[config.mk]
export PLATFORM = ihp-sg13g2
export DESIGN_NAME = rr_arb_4_way
export DESIGN_NICKNAME = d
export VERILOG_FILES = /design/src/rtl/rr_arb_4_way.sv
export SDC_FILE = /design/constraint.sdc
export NUM_CORES = 1
export LEC_CHECK = 0
export BUFFER_PORTS_ARGS = -buffer_cell sg13g2_buf_2
export CELL_PAD_IN_SITES_DETAIL_PLACEMENT = 0
export CELL_PAD_IN_SITES_GLOBAL_PLACEMENT = 1
export CORE_ASPECT_RATIO = 1.25
export CORE_MARGIN = 17
export CORE_UTILIZATION = 33
export DETAILED_ROUTE_END_ITERATION = 16
export PLACE_DENSITY = 0.89
export RECOVER_POWER = 25
export SLEW_MARGIN = 5
export SYNTH_ARGS = -nofsm -noshare
export SYNTH_HDL_FRONTEND = slang
export SYNTH_SLANG_ARGS = --single-unit
[constraint.sdc]
create_clock -name clk_in -period 4.1 [get_ports clk_in]
set_input_delay 1.23 -clock clk_in [delete_from_list [all_inputs] [get_ports clk_in]]
set_output_delay 1.23 -clock clk_in [all_outputs]
set_load 0.05 [all_outputs]
[src/rtl/rr_arb_4_way.sv]
// Four-way round-robin arbiter with stall timeout and a shared payload mux.
// A stalled grant is aborted after TIMEOUT_CYCLES so one requester cannot hog the bus.
module rr_arb_4_way #(
  parameter int DATA_WIDTH     = 32,
  parameter int TIMEOUT_CYCLES = 16
) (
  input  logic                  clk_in,
  input  logic                  rst_n_in,
  input  logic [3:0]            req_in,
  input  logic [DATA_WIDTH-1:0] a_in,
  input  logic [DATA_WIDTH-1:0] b_in,
  input  logic [DATA_WIDTH-1:0] c_in,
  input  logic [DATA_WIDTH-1:0] d_in,
  input  logic                  ready_in,
  output logic [3:0]            gnt_out,
  output logic [1:0]            sel_out,
  output logic                  valid_out,
  output logic [DATA_WIDTH-1:0] data_out,
  output logic                  timeout_out
);

  typedef enum logic {
    S_IDLE,
    S_GRANT
  } state_t;

  localparam logic [7:0] STALL_MAX = 8'(TIMEOUT_CYCLES - 1);

  state_t     r_state;
  logic [3:0] r_gnt;
  logic [1:0] r_sel;
  logic [1:0] r_last;
  logic [7:0] r_stall;
  logic       r_valid;
  logic       r_tmo;
  logic       r_armed;

  logic       w_busy;
  logic       w_cur_req;
  logic       w_xfer;
  logic       w_wdraw;
  logic       w_abort;
  logic       w_done;
  logic       w_any;
  logic [1:0] w_last_nxt;
  logic [1:0] w_pick;

  // Scan last+1 .. last+4; the lowest offset with a request wins.
  function automatic logic [1:0] f_pick(
    input logic [3:0] req,
    input logic [1:0] last
  );
    logic [1:0] idx;
    f_pick = last;
    for (int k = 4; k >= 1; k--) begin
      idx = last + 2'(k);
      if (req[idx]) f_pick = idx;
    end
  endfunction

  always_comb begin
    w_busy     = (r_state == S_GRANT);
    w_cur_req  = req_in[r_sel];
    w_xfer     = w_busy && w_cur_req && ready_in;
    w_wdraw    = w_busy && !w_cur_req;
    w_abort    = w_busy && w_cur_req && !ready_in
                 && (r_stall == STALL_MAX);
    w_done     = w_xfer || w_wdraw || w_abort;
    w_any      = |req_in;
    w_last_nxt = (w_xfer || w_abort) ? r_sel : r_last;
    w_pick     = f_pick(req_in, w_last_nxt);
  end

  always_ff @(posedge clk_in or negedge rst_n_in) begin
    if (!rst_n_in) begin
      r_state <= S_IDLE;
      r_gnt   <= 4'b0000;
      r_sel   <= 2'd0;
      r_last  <= 2'd3;
      r_stall <= 8'd0;
      r_valid <= 1'b0;
      r_tmo   <= 1'b0;
      r_armed <= 1'b0;
    end else begin
      // First edge after release only arms the block.
      r_armed <= 1'b1;
      r_tmo   <= w_abort;
      r_last  <= w_last_nxt;
      unique case (r_state)
        S_IDLE: begin
          if (r_armed && w_any) begin
            r_state <= S_GRANT;
            r_gnt   <= 4'b0001 << w_pick;
            r_sel   <= w_pick;
            r_valid <= 1'b1;
            r_stall <= 8'd0;
          end
        end
        S_GRANT: begin
          if (w_done) begin
            if (w_any) begin
              r_gnt   <= 4'b0001 << w_pick;
              r_sel   <= w_pick;
              r_stall <= 8'd0;
            end else begin
              r_state <= S_IDLE;
              r_gnt   <= 4'b0000;
              r_valid <= 1'b0;
              r_stall <= 8'd0;
            end
          end else begin
            r_stall <= r_stall + 8'd1;
          end
        end
        default: begin
          r_state <= S_IDLE;
          r_gnt   <= 4'b0000;
          r_valid <= 1'b0;
        end
      endcase
    end
  end

  always_comb begin
    data_out = a_in;
    unique case (r_sel)
      2'd0: data_out = a_in;
      2'd1: data_out = b_in;
      2'd2: data_out = c_in;
      2'd3: data_out = d_in;
      default: data_out = a_in;
    endcase
  end

  assign gnt_out     = r_gnt;
  assign sel_out     = r_sel;
  assign valid_out   = r_valid;
  assign timeout_out = r_tmo;

endmodule

==> results of run 1 <==
## critical path, stage by stage
cell and delay [ps]:
buf_2 60, mux4_1 200, buf_2 150
## cells in the mapped netlist, types with 2 or more instances
master	n
a21oi_1	2
a221oi_1	5
and2_1	4
buf_1	8
buf_8	3
dfrbpq_1	20
inv_1	11
mux2_1	3
mux4_1	33
nand2_1	9
nand2b_1	4
nand3_1	3
nand4_1	3
nor2_1	13
nor3_1	4
o21ai_1	9
or2_1	3
or3_1	2
xnor2_1	2
xor2_1	5
## worst paths after layout
check / slack [ps] / end / start
worst max-delay path: 1230 / data_out[15] / d_in[15]
worst min-delay path: 290 / gnt_out[3] / gnt_out[3]
worst max register to register: 1870 / gnt_out[0] / sel_out[1]
worst min register to register: 290 / gnt_out[3] / gnt_out[3]
max in group asynchronous: 2480 / gnt_out[0] / rst_n_in
min in group asynchronous: 1310 / r_stall[1] / rst_n_in
## where the power goes
group	internal [mW]	switching, mW	total (mW)
registers	0.321	0.0262	0.347
logic	0.498	0.608	1.11
clock network	0.0447	0.0399	0.0849
total	0.864	0.674	1.54
## placed cells by master (no fill, tap or decap), types with 2 or more instances in the layout
cell type / netlist / layout
a221oi_1: 5 / 5
nand2_1: 9 / 9
buf_1: 8 / 15
nand3_1: 3 / 3
nand4_1: 3 / 3
nor2_1: 13 / 13
mux4_1: 33 / 33
buf_4: 0 / 5
o21ai_1: 9 / 9
and2_1: 4 / 4
nor3_1: 4 / 4
or3_1: 2 / 2
a21oi_1: 2 / 2
xor2_1: 5 / 5
buf_2: 0 / 173
or2_1: 3 / 3
dfrbpq_1: 20 / 20
mux2_1: 3 / 3
xnor2_1: 2 / 2
nand2b_1: 4 / 4
inv_1: 11 / 11
## flip-flops by register name, indices dropped and copies added, names as in the netlist
register     count
gnt_out          4
r_armed          1
r_last           2
r_stall          8
r_state          1
sel_out          2
timeout_out      1
valid_out        1
## per-stage QoR
stage	utilization, %	instance area, um^2	instances
2_1_floorplan	-	3280	157
3_5_place_dp	49.7	4840	334
5_1_grt	50.4	4910	339
4_1_cts	50.4	4910	339
3_3_place_gp	49.7	4840	334
6_report	50.4	4910	339
## kinds of logic (layout without fill, tap and decap cells)
kind of cell	after synthesis	in the layout
xor gates and xnor gates	7	7
DFF	20	20
buffers and inverters	23	205
other	1	1
AOI/OAI and AO/OA	19	19
muxes	37	37
and+or+nand+nor	50	50
## area by class of cell
type	instances	area (um^2)	share of cell area [%]
multi-input combinational	113	2100	42.8
clock buffer	5	72.6	1.48
sequential	20	980	20.0
tie	1	7.26	0.148
timing repair buffer	188	1680	34.2
inverter	12	67.1	1.37
## metal layers
layer | track usage (%) | up-vias
Metal5 | 0 | -
Metal4 | 0 | 0
Metal3 | 14.5 | 31
Metal2 | 18.5 | 935
Metal1 | - | 1026
==> impl_metrics.csv, run 1 <==
group,metric,value,unit
finish,antennaDiodeCount,0,
place,place_congestion,0.670,
finish,nets,476,
synth,syn_nets,292,
timing,drv_fanout,0,
power_and_ir_drop,p_leak,337,nW
power_and_ir_drop,power.total,1.54,mW
setup_path,required,2870,ps
clock_network,htreeDepth,2,
detailed_routing,drt-initial-drc-count,172,
detailed_routing,num_vias,1992,
detailed_routing,wl_metal4,154,um
detailed_routing,metal2_length,5170,um
floorplanning,fp.dieH,146,um
global_route,grt_max_degree,9,
synth,yosysSeqAreaShare,29.8,%
floorplanning,io_pins,175,
detailed_routing,wl_metal3,5770,um
detailed_routing,viasPerCell,5.88,
synth,yosys.area_share.simple,13.9,%
power_and_ir_drop,powerDensity,314,nW/um^2
synth,yosys_warnings,1,
timing,hold_viol,0,
floorplanning,die_w,123,um
run_status,status,"finished, final reports clean",
global_route,antenna_found_initial,0,
setup_path,cp_max_fo,1,
clock_network,clk_pin_slew,40,ps
synth,synthTopCellsByArea,"mux4_1 (38%), dfrbpq_1 (30%), nor2_1 (2.9%)",
clock_network,root_buffer,"buf_4",
global_route,grt_remaining_overflow,0,
timing,period_share,70.1,%
detailed_routing,wire_per_inst,32.7,um
timing,relSlewSlack,86.6,%
synth,synthCells,157,
clock_network,cts.sinks,20,
global_route,track_usage,8.14,%
hold_path,hold_path_depth,2,
detailed_routing,drt_pass1_iterations,4,
timing,fin_ws,1230,ps
timing,finalMaxSlewViolations,0,
place,place_hpwl,10000,um
detailed_routing,routed_wl,11100,um
timing,worst_slew_pin_slew,336,ps
floorplanning,rows,29,
setup_path,reg2reg_depth,9,
timing,fmax,348,MHz
floorplanning,die-area,17900,um^2
detailed_routing,routed.top_layer,"Metal4",
clock_network,cts_buffers,5,
floorplanning,nWellTaps,0,
synth,synth-compound-area-share,6.41,%
finish,synthToLayoutAreaGrowth,49.4,%
place,dp_slack,1230,ps
power_and_ir_drop,peakVddDrop,1540,uV
synth,synth_top_flop_cell,"dfrbpq_1",
clock_network,clk_path_buf_depth,2,
finish,n_fill_cell,562,
timing,rsz0062_at_grt,"false",
synth,syn_area,3280,um^2
timing,finClkSkew,2.69,ps
place,numPortBuffers,174,
clock_network,cts_resized,0,
synth,synth_top_area_share,38.3,%
synth,syn_avg_cell_area,20.9,um^2
setup_path,arrival,1640,ps
floorplanning,core,9730,um^2
timing,layout_min_cycle_time,2870,ps
timing,setup_tns,0,ps
clock_network,cts_setup_buffers,0,
synth,yosys.area.top_type,"mux4_1",
global_route,grt_pass1_wl,15800,um
clock_network,worstSkewPairLatency,190,ps
flow_run,maxCapViolCount,0,
clock_network,cts_hold_buf,0,
hold_path,hp-class,"register to register",
setup_path,startpoint_type,"input port",
timing,setup_viol,0,
setup_path,worst-setup-path-type,"input port to primary output",
detailed_routing,drc,0,
floorplanning,start_util,33.7,%
synth,synth.area.mux_share,40.6,%
synth,yosys.cell_types.count,31,
detailed_routing,ant_nets,0,
clock_network,cts_tree,"built",
global_route,grt_pass1_vias,2006,
finish,final_layout_size_suffix_gt1_share,54.3,%
setup_path,endpoint_kind,"primary output",
synth,synth-seq-cells,20,
timing,fin_hold_ws,294,ps
synth,synth_comb_area_leader,"multiplexers",
synth,synthXorXnorAreaFrac,3.09,%
Power figures use the tool's default switching activity.
==> run 2, diff against run 1 <==
--- a/config.mk
+++ b/config.mk
@@ -5,14 +5,15 @@
 export SDC_FILE = /design/constraint.sdc
 export NUM_CORES = 1
 export LEC_CHECK = 0
+export ABC_AREA = 1
 export BUFFER_PORTS_ARGS = -buffer_cell sg13g2_buf_2
 export CELL_PAD_IN_SITES_DETAIL_PLACEMENT = 0
 export CELL_PAD_IN_SITES_GLOBAL_PLACEMENT = 1
 export CORE_ASPECT_RATIO = 1.25
 export CORE_MARGIN = 17
-export CORE_UTILIZATION = 33
+export CORE_UTILIZATION = 27
 export DETAILED_ROUTE_END_ITERATION = 16
-export PLACE_DENSITY = 0.89
+export PLACE_DENSITY = 0.82
 export RECOVER_POWER = 25
 export SLEW_MARGIN = 5
 export SYNTH_ARGS = -nofsm -noshare
==> constraint.sdc (replaced) <==
create_clock -name clk_in -period 3 [get_ports clk_in]
set_input_delay 0.9 -clock clk_in [delete_from_list [all_inputs] [get_ports clk_in]]
set_output_delay 0.9 -clock clk_in [all_outputs]
set_load 0.05 [all_outputs]
==> impl_metrics.csv, run 2 <==
group,metric,value,unit
global_route,grt_remaining_overflow,0,
synth,synthTopCellsByArea,"dfrbpq_1 (31%), a22oi_1 (22%), nand2_1 (18%)",
timing,fin_ws,556,ps
detailed_routing,routed_wl,12100,um
synth,syn_avg_cell_area,11.5,um^2
setup_path,required,2100,ps
synth,synth_top_flop_cell,"dfrbpq_1",
floorplanning,die-area,20500,um^2
synth,yosys_warnings,1,
detailed_routing,wl_metal4,185,um
finish,final_cell_mix,"buf_2 (174), nand2_1 (81), a22oi_1 (64), buf_1 (24)",
detailed_routing,viasPerCell,5.49,
synth,synth_top_area_share,30.6,%
detailed_routing,wire_per_inst,25.9,um
finish,nets,605,
floorplanning,nWellTaps,0,
power_and_ir_drop,powerDensity,465,nW/um^2
setup_path,cp_max_fo,8,
run_status,status,"finished, final reports clean",
synth,yosys-top-cells-count,"nand2_1 (81), a22oi_1 (64), dfrbpq_1 (20), inv_1 (20), nand3_1 (17)",
finish,final_common_cell,"buf_2",
power_and_ir_drop,power.total,2.30,mW
synth,yosys.cell_types.count,19,
detailed_routing,drt_pass1_iterations,4,
timing,period_share,81.5,%
clock_network,cts.sinks,20,
detailed_routing,routed.top_layer,"Metal4",
clock_network,cts_buffers,5,
synth,yosysMostFrequentCell,"nand2_1",
global_route,grt_pass1_vias,2564,
power_and_ir_drop,peakVddDrop,4880,uV
finish,largest_register_ffs,8,
timing,layout_min_cycle_time,2440,ps
flow_run,maxCapViolCount,0,
place,place_congestion,0.577,
synth,synth-seq-cells,20,
clock_network,cts_resized,0,
finish,post-route-util,43.5,%
setup_path,endpoint_kind,"primary output",
finish,final_cell_area,4940,um^2
timing,drv_fanout,0,
detailed_routing,wl_metal3,6220,um
global_route,grt_max_degree,9,
clock_network,worstSkewPairLatency,190,ps
global_route,grt_pass1_wl,18000,um
timing,finClkSkew,5.77,ps
finish,instances_no_fill,468,
floorplanning,core,11400,um^2
clock_network,htreeDepth,2,
place,postPlaceCellArea,4870,um^2
timing,hold_viol,0,
timing,finalMaxSlewViolations,0,
timing,setup_tns,0,ps
timing,setup_viol,0,
floorplanning,rows,31,
finish,antennaDiodeCount,0,
place,numPortBuffers,174,
floorplanning,start_util,28.2,%
timing,worst_slew_pin_slew,357,ps
detailed_routing,ant_nets,0,
floorplanning,die_w,131,um
detailed_routing,num_vias,2570,
setup_path,worst-setup-path-type,"register to primary output",
floorplanning,fp.dieH,156,um
clock_network,clk_pin_slew,40,ps
timing,rsz0062_at_grt,"false",
detailed_routing,drt-initial-drc-count,177,
global_route,antenna_found_initial,0,
finish,top_register,"r_stall",
synth,syn_area,3200,um^2
place,place_hpwl,10700,um
finish,synthToLayoutAreaGrowth,54.1,%
floorplanning,io_pins,175,
setup_path,startpoint_type,"register",
synth,syn_nets,413,
timing,fmax,409,MHz
synth,synthCells,278,
clock_network,cts_setup_buffers,0,
place,dp.cells,463,
global_route,track_usage,7.92,%
timing,fin_hold_ws,295,ps
setup_path,arrival,1540,ps
synth,yosys.area.top_type,"dfrbpq_1",
hold_path,hp-class,"register to register",
clock_network,cts_tree,"built",
clock_network,clk_path_buf_depth,2,
clock_network,root_buffer,"buf_4",
clock_network,cts_hold_buf,0,
synth,yosysSeqAreaShare,30.6,%
detailed_routing,metal2_length,5740,um
place,dp_slack,578,ps
timing,relSlewSlack,85.7,%
detailed_routing,drc,0,
finish,final_layout_size_suffix_gt1_share,41.2,%
power_and_ir_drop,p_leak,429,nW
==> run 2: path summary, 6_finish.rpt <==
path / start / cells after the start / slack, ps / endpoint
max: sel_out[1] / 7 / 560 / data_out[14]
max in group asynchronous: rst_n_in / 2 / 1700 / r_stall[1]
min: gnt_out[0] / 2 / 300 / gnt_out[0]
min in group asynchronous: rst_n_in / 1 / 1000 / r_state
max reg2reg: sel_out[0] / 15 / 1050 / gnt_out[1]
min reg2reg: gnt_out[0] / 2 / 300 / gnt_out[0]
==> run 2: critical path, stage by stage (launching register included) <==
cell and delay, ps:
dfrbpq_1 280, inv_1 130, nor2_1 210, buf_1 210, buf_1 210, a22oi_1 100, nand2_1 60, buf_2 150
==> run 2: final cells by class <==
class / count / area, um^2
inverters: 20 / 109
fillers: 733 / 6420
repair buffers: 199 / 1780
clock buffers: 5 / 72.6
multi-input cells: 223 / 1990
flip-flops and latches: 20 / 980
tie cells: 1 / 7.26
==> run 2: kinds of logic after synthesis <==
| family | share of synthesized area, % |
|---|---|
| and+or+nand+nor | 36.5 |
| other | 0.227 |
| AOI/OAI and AO/OA | 25.7 |
| DFF | 30.6 |
| buffers and inverters | 7.03 |
==> run 2: where the power goes <==
group | internal, mW | switching, mW
clock | 0.0612 | 0.0568
sequential | 0.443 | 0.0253
combinational | 0.504 | 1.20
==> run 2: per-layer routing <==
metal | global-route usage [%] | vias to the layer above
Metal1 | - | 1375
Metal2 | 18.4 | 1158
Metal3 | 13.8 | 37
Metal4 | 0 | 0
Metal5 | 0 | -
==> run 3, diff against run 2 <==
==> constraint.sdc (replaced) <==
create_clock -name clk_in -period 2.4 [get_ports clk_in]
set_input_delay 0.72 -clock clk_in [delete_from_list [all_inputs] [get_ports clk_in]]
set_output_delay 0.72 -clock clk_in [all_outputs]
set_load 0.05 [all_outputs]
==> impl_metrics.csv, run 3 (same netlist as run 2, synthesis figures left out) <==
group,metric,value,unit
floorplanning,die_w,131,um
finish,top_register,"r_stall",
finish,nets,606,
clock_network,cts_tree,"built",
finish,final_common_cell,"buf_2",
timing,relSlewSlack,91.2,%
clock_network,cts_buffers,5,
place,place_hpwl,10800,um
finish,final_cell_mix,"buf_2 (175), nand2_1 (81), a22oi_1 (64), buf_1 (24)",
finish,antennaDiodeCount,0,
global_route,antenna_found_initial,0,
global_route,grt_pass1_wl,17800,um
setup_path,crit_path_max_incr_delay,280,ps
finish,seq_area,980,um^2
place,numPortBuffers,174,
run_status,status,"finished, final reports clean",
clock_network,cts_hold_buf,0,
setup_path,cp_max_fo,8,
finish,largest_register_ffs,8,
detailed_routing,num_vias,2594,
clock_network,cts_resized,0,
clock_network,root_buffer,"buf_4",
clock_network,clk_pin_slew,40,ps
detailed_routing,routed_wl,12100,um
timing,period_share,91.8,%
detailed_routing,drt_pass1_iterations,4,
detailed_routing,drc,0,
floorplanning,die-area,20500,um^2
setup_path,critPathBufInv,4,
setup_path,startpoint_type,"register",
setup_path,crit_chain,"inv_1 -> nor2_1 -> buf_4 -> buf_1 -> a22oi_1 -> nand2_1 -> buf_2",
finish,n_fill_cell,749,
clock_network,cts_setup_buffers,0,
detailed_routing,ant_nets,0,
power_and_ir_drop,powerDensity,581,nW/um^2
timing,worst_slew_pin_slew,221,ps
global_route,grt_remaining_overflow,0,
power_and_ir_drop,p_leak,426,nW
detailed_routing,wl_metal3,6330,um
floorplanning,start_util,28.2,%
hold_path,hp-class,"register to register",
clock_network,htreeDepth,2,
timing,setup_tns,0,ps
global_route,track_usage,7.79,%
timing,hold_viol,0,
clock_network,clk_path_buf_depth,2,
finish,multi_input_area,1990,um^2
timing,fmax,454,MHz
floorplanning,nWellTaps,0,
finish,synthToLayoutAreaGrowth,54.1,%
timing,fin_hold_ws,298,ps
power_and_ir_drop,peakVddDrop,7370,uV
setup_path,arrival,1480,ps
timing,layout_min_cycle_time,2200,ps
detailed_routing,metal2_length,5600,um
detailed_routing,wire_per_inst,25.9,um
global_route,grt_pass1_vias,2633,
floorplanning,core,11400,um^2
finish,final_layout_size_suffix_gt1_share,41.4,%
clock_network,cts.sinks,20,
timing,rsz0062_at_grt,"false",
place,place_congestion,0.568,
timing,finClkSkew,3.13,ps
setup_path,crit_family,"buffers and inverters",
setup_path,endpoint_kind,"primary output",
floorplanning,io_pins,175,
timing,setup_viol,0,
global_route,grt_max_degree,9,
floorplanning,fp.dieH,156,um
floorplanning,rows,31,
detailed_routing,viasPerCell,5.53,
detailed_routing,wl_metal4,217,um
timing,finalMaxSlewViolations,0,
clock_network,worstSkewPairLatency,190,ps
flow_run,maxCapViolCount,0,
detailed_routing,drt-initial-drc-count,177,
timing,drv_fanout,0,
power_and_ir_drop,power.total,2.87,mW
setup_path,worst-setup-path-type,"register to primary output",
setup_path,required,1680,ps
setup_path,cp_slowest_cell,"dfrbpq_1",
run 3: power breakdown:
part	switching (mW)	internal (mW)
Combinational	1.50	0.629
Clock	0.0712	0.0765
Sequential	0.0365	0.554
Total	1.61	1.26
run 3: final timing paths:
| path | startpoint | end | slack (ps) | cells after the start |
|---|---|---|---|---|
| min reg2reg | gnt_out[0] | gnt_out[0] | 300 | 2 |
| max | sel_out[1] | data_out[6] | 200 | 7 |
| min | gnt_out[0] | gnt_out[0] | 300 | 2 |
| max in group asynchronous | rst_n_in | r_stall[2] | 1290 | 2 |
| max reg2reg | sel_out[1] | gnt_out[2] | 550 | 19 |
| min in group asynchronous | rst_n_in | r_state | 820 | 1 |
run 3: per-layer routing:
metal	part of all wire, %	track usage [%]	vias up
Metal5	0	0	-
Metal4	1.8	0	0
Metal3	52	14.1	56
Metal2	46	17.4	1159
Metal1	-	-	1379
run 3: worst reg2reg max path: stages (launching register included):
cell and delay [ps]:
dfrbpq_1 260, nor2_2 200, nand2_1 90, nand2_1 40, nor2_1 40, nor2b_2 120, nand2_2 90, nand2_1 70
nand2_2 100, buf_1 130, nor2_1 90, nor2_2 60, nor2_2 70, nor2_2 40, nand2_2 40, nand2_2 50
nand2_1 40, nand2_1 100, nand3_1 60, nand2_1 50
run 3: stage by stage:
| stage | area (um^2) | util, % | instances | setup slack (ps) |
|---|---|---|---|---|
| global placement | 4870 | 42.8 | 464 | 217 |
| CTS | 4940 | 43.5 | 469 | 164 |
| finish | 4940 | 43.5 | 469 | 196 |
| global route | 4940 | 43.5 | 469 | 66.7 |
| floorplan | 3200 | - | 278 | 464 |
| detailed placement | 4870 | 42.8 | 464 | 154 |
run 3: area by class of cell:
cell class / instances / area share (%)
multi-input cells: 223 / 40.4
inverters: 20 / 2.21
clock buffers: 5 / 1.47
repair buffers: 200 / 36.0
flip-flops and latches: 20 / 19.8
tie cells: 1 / 0.147
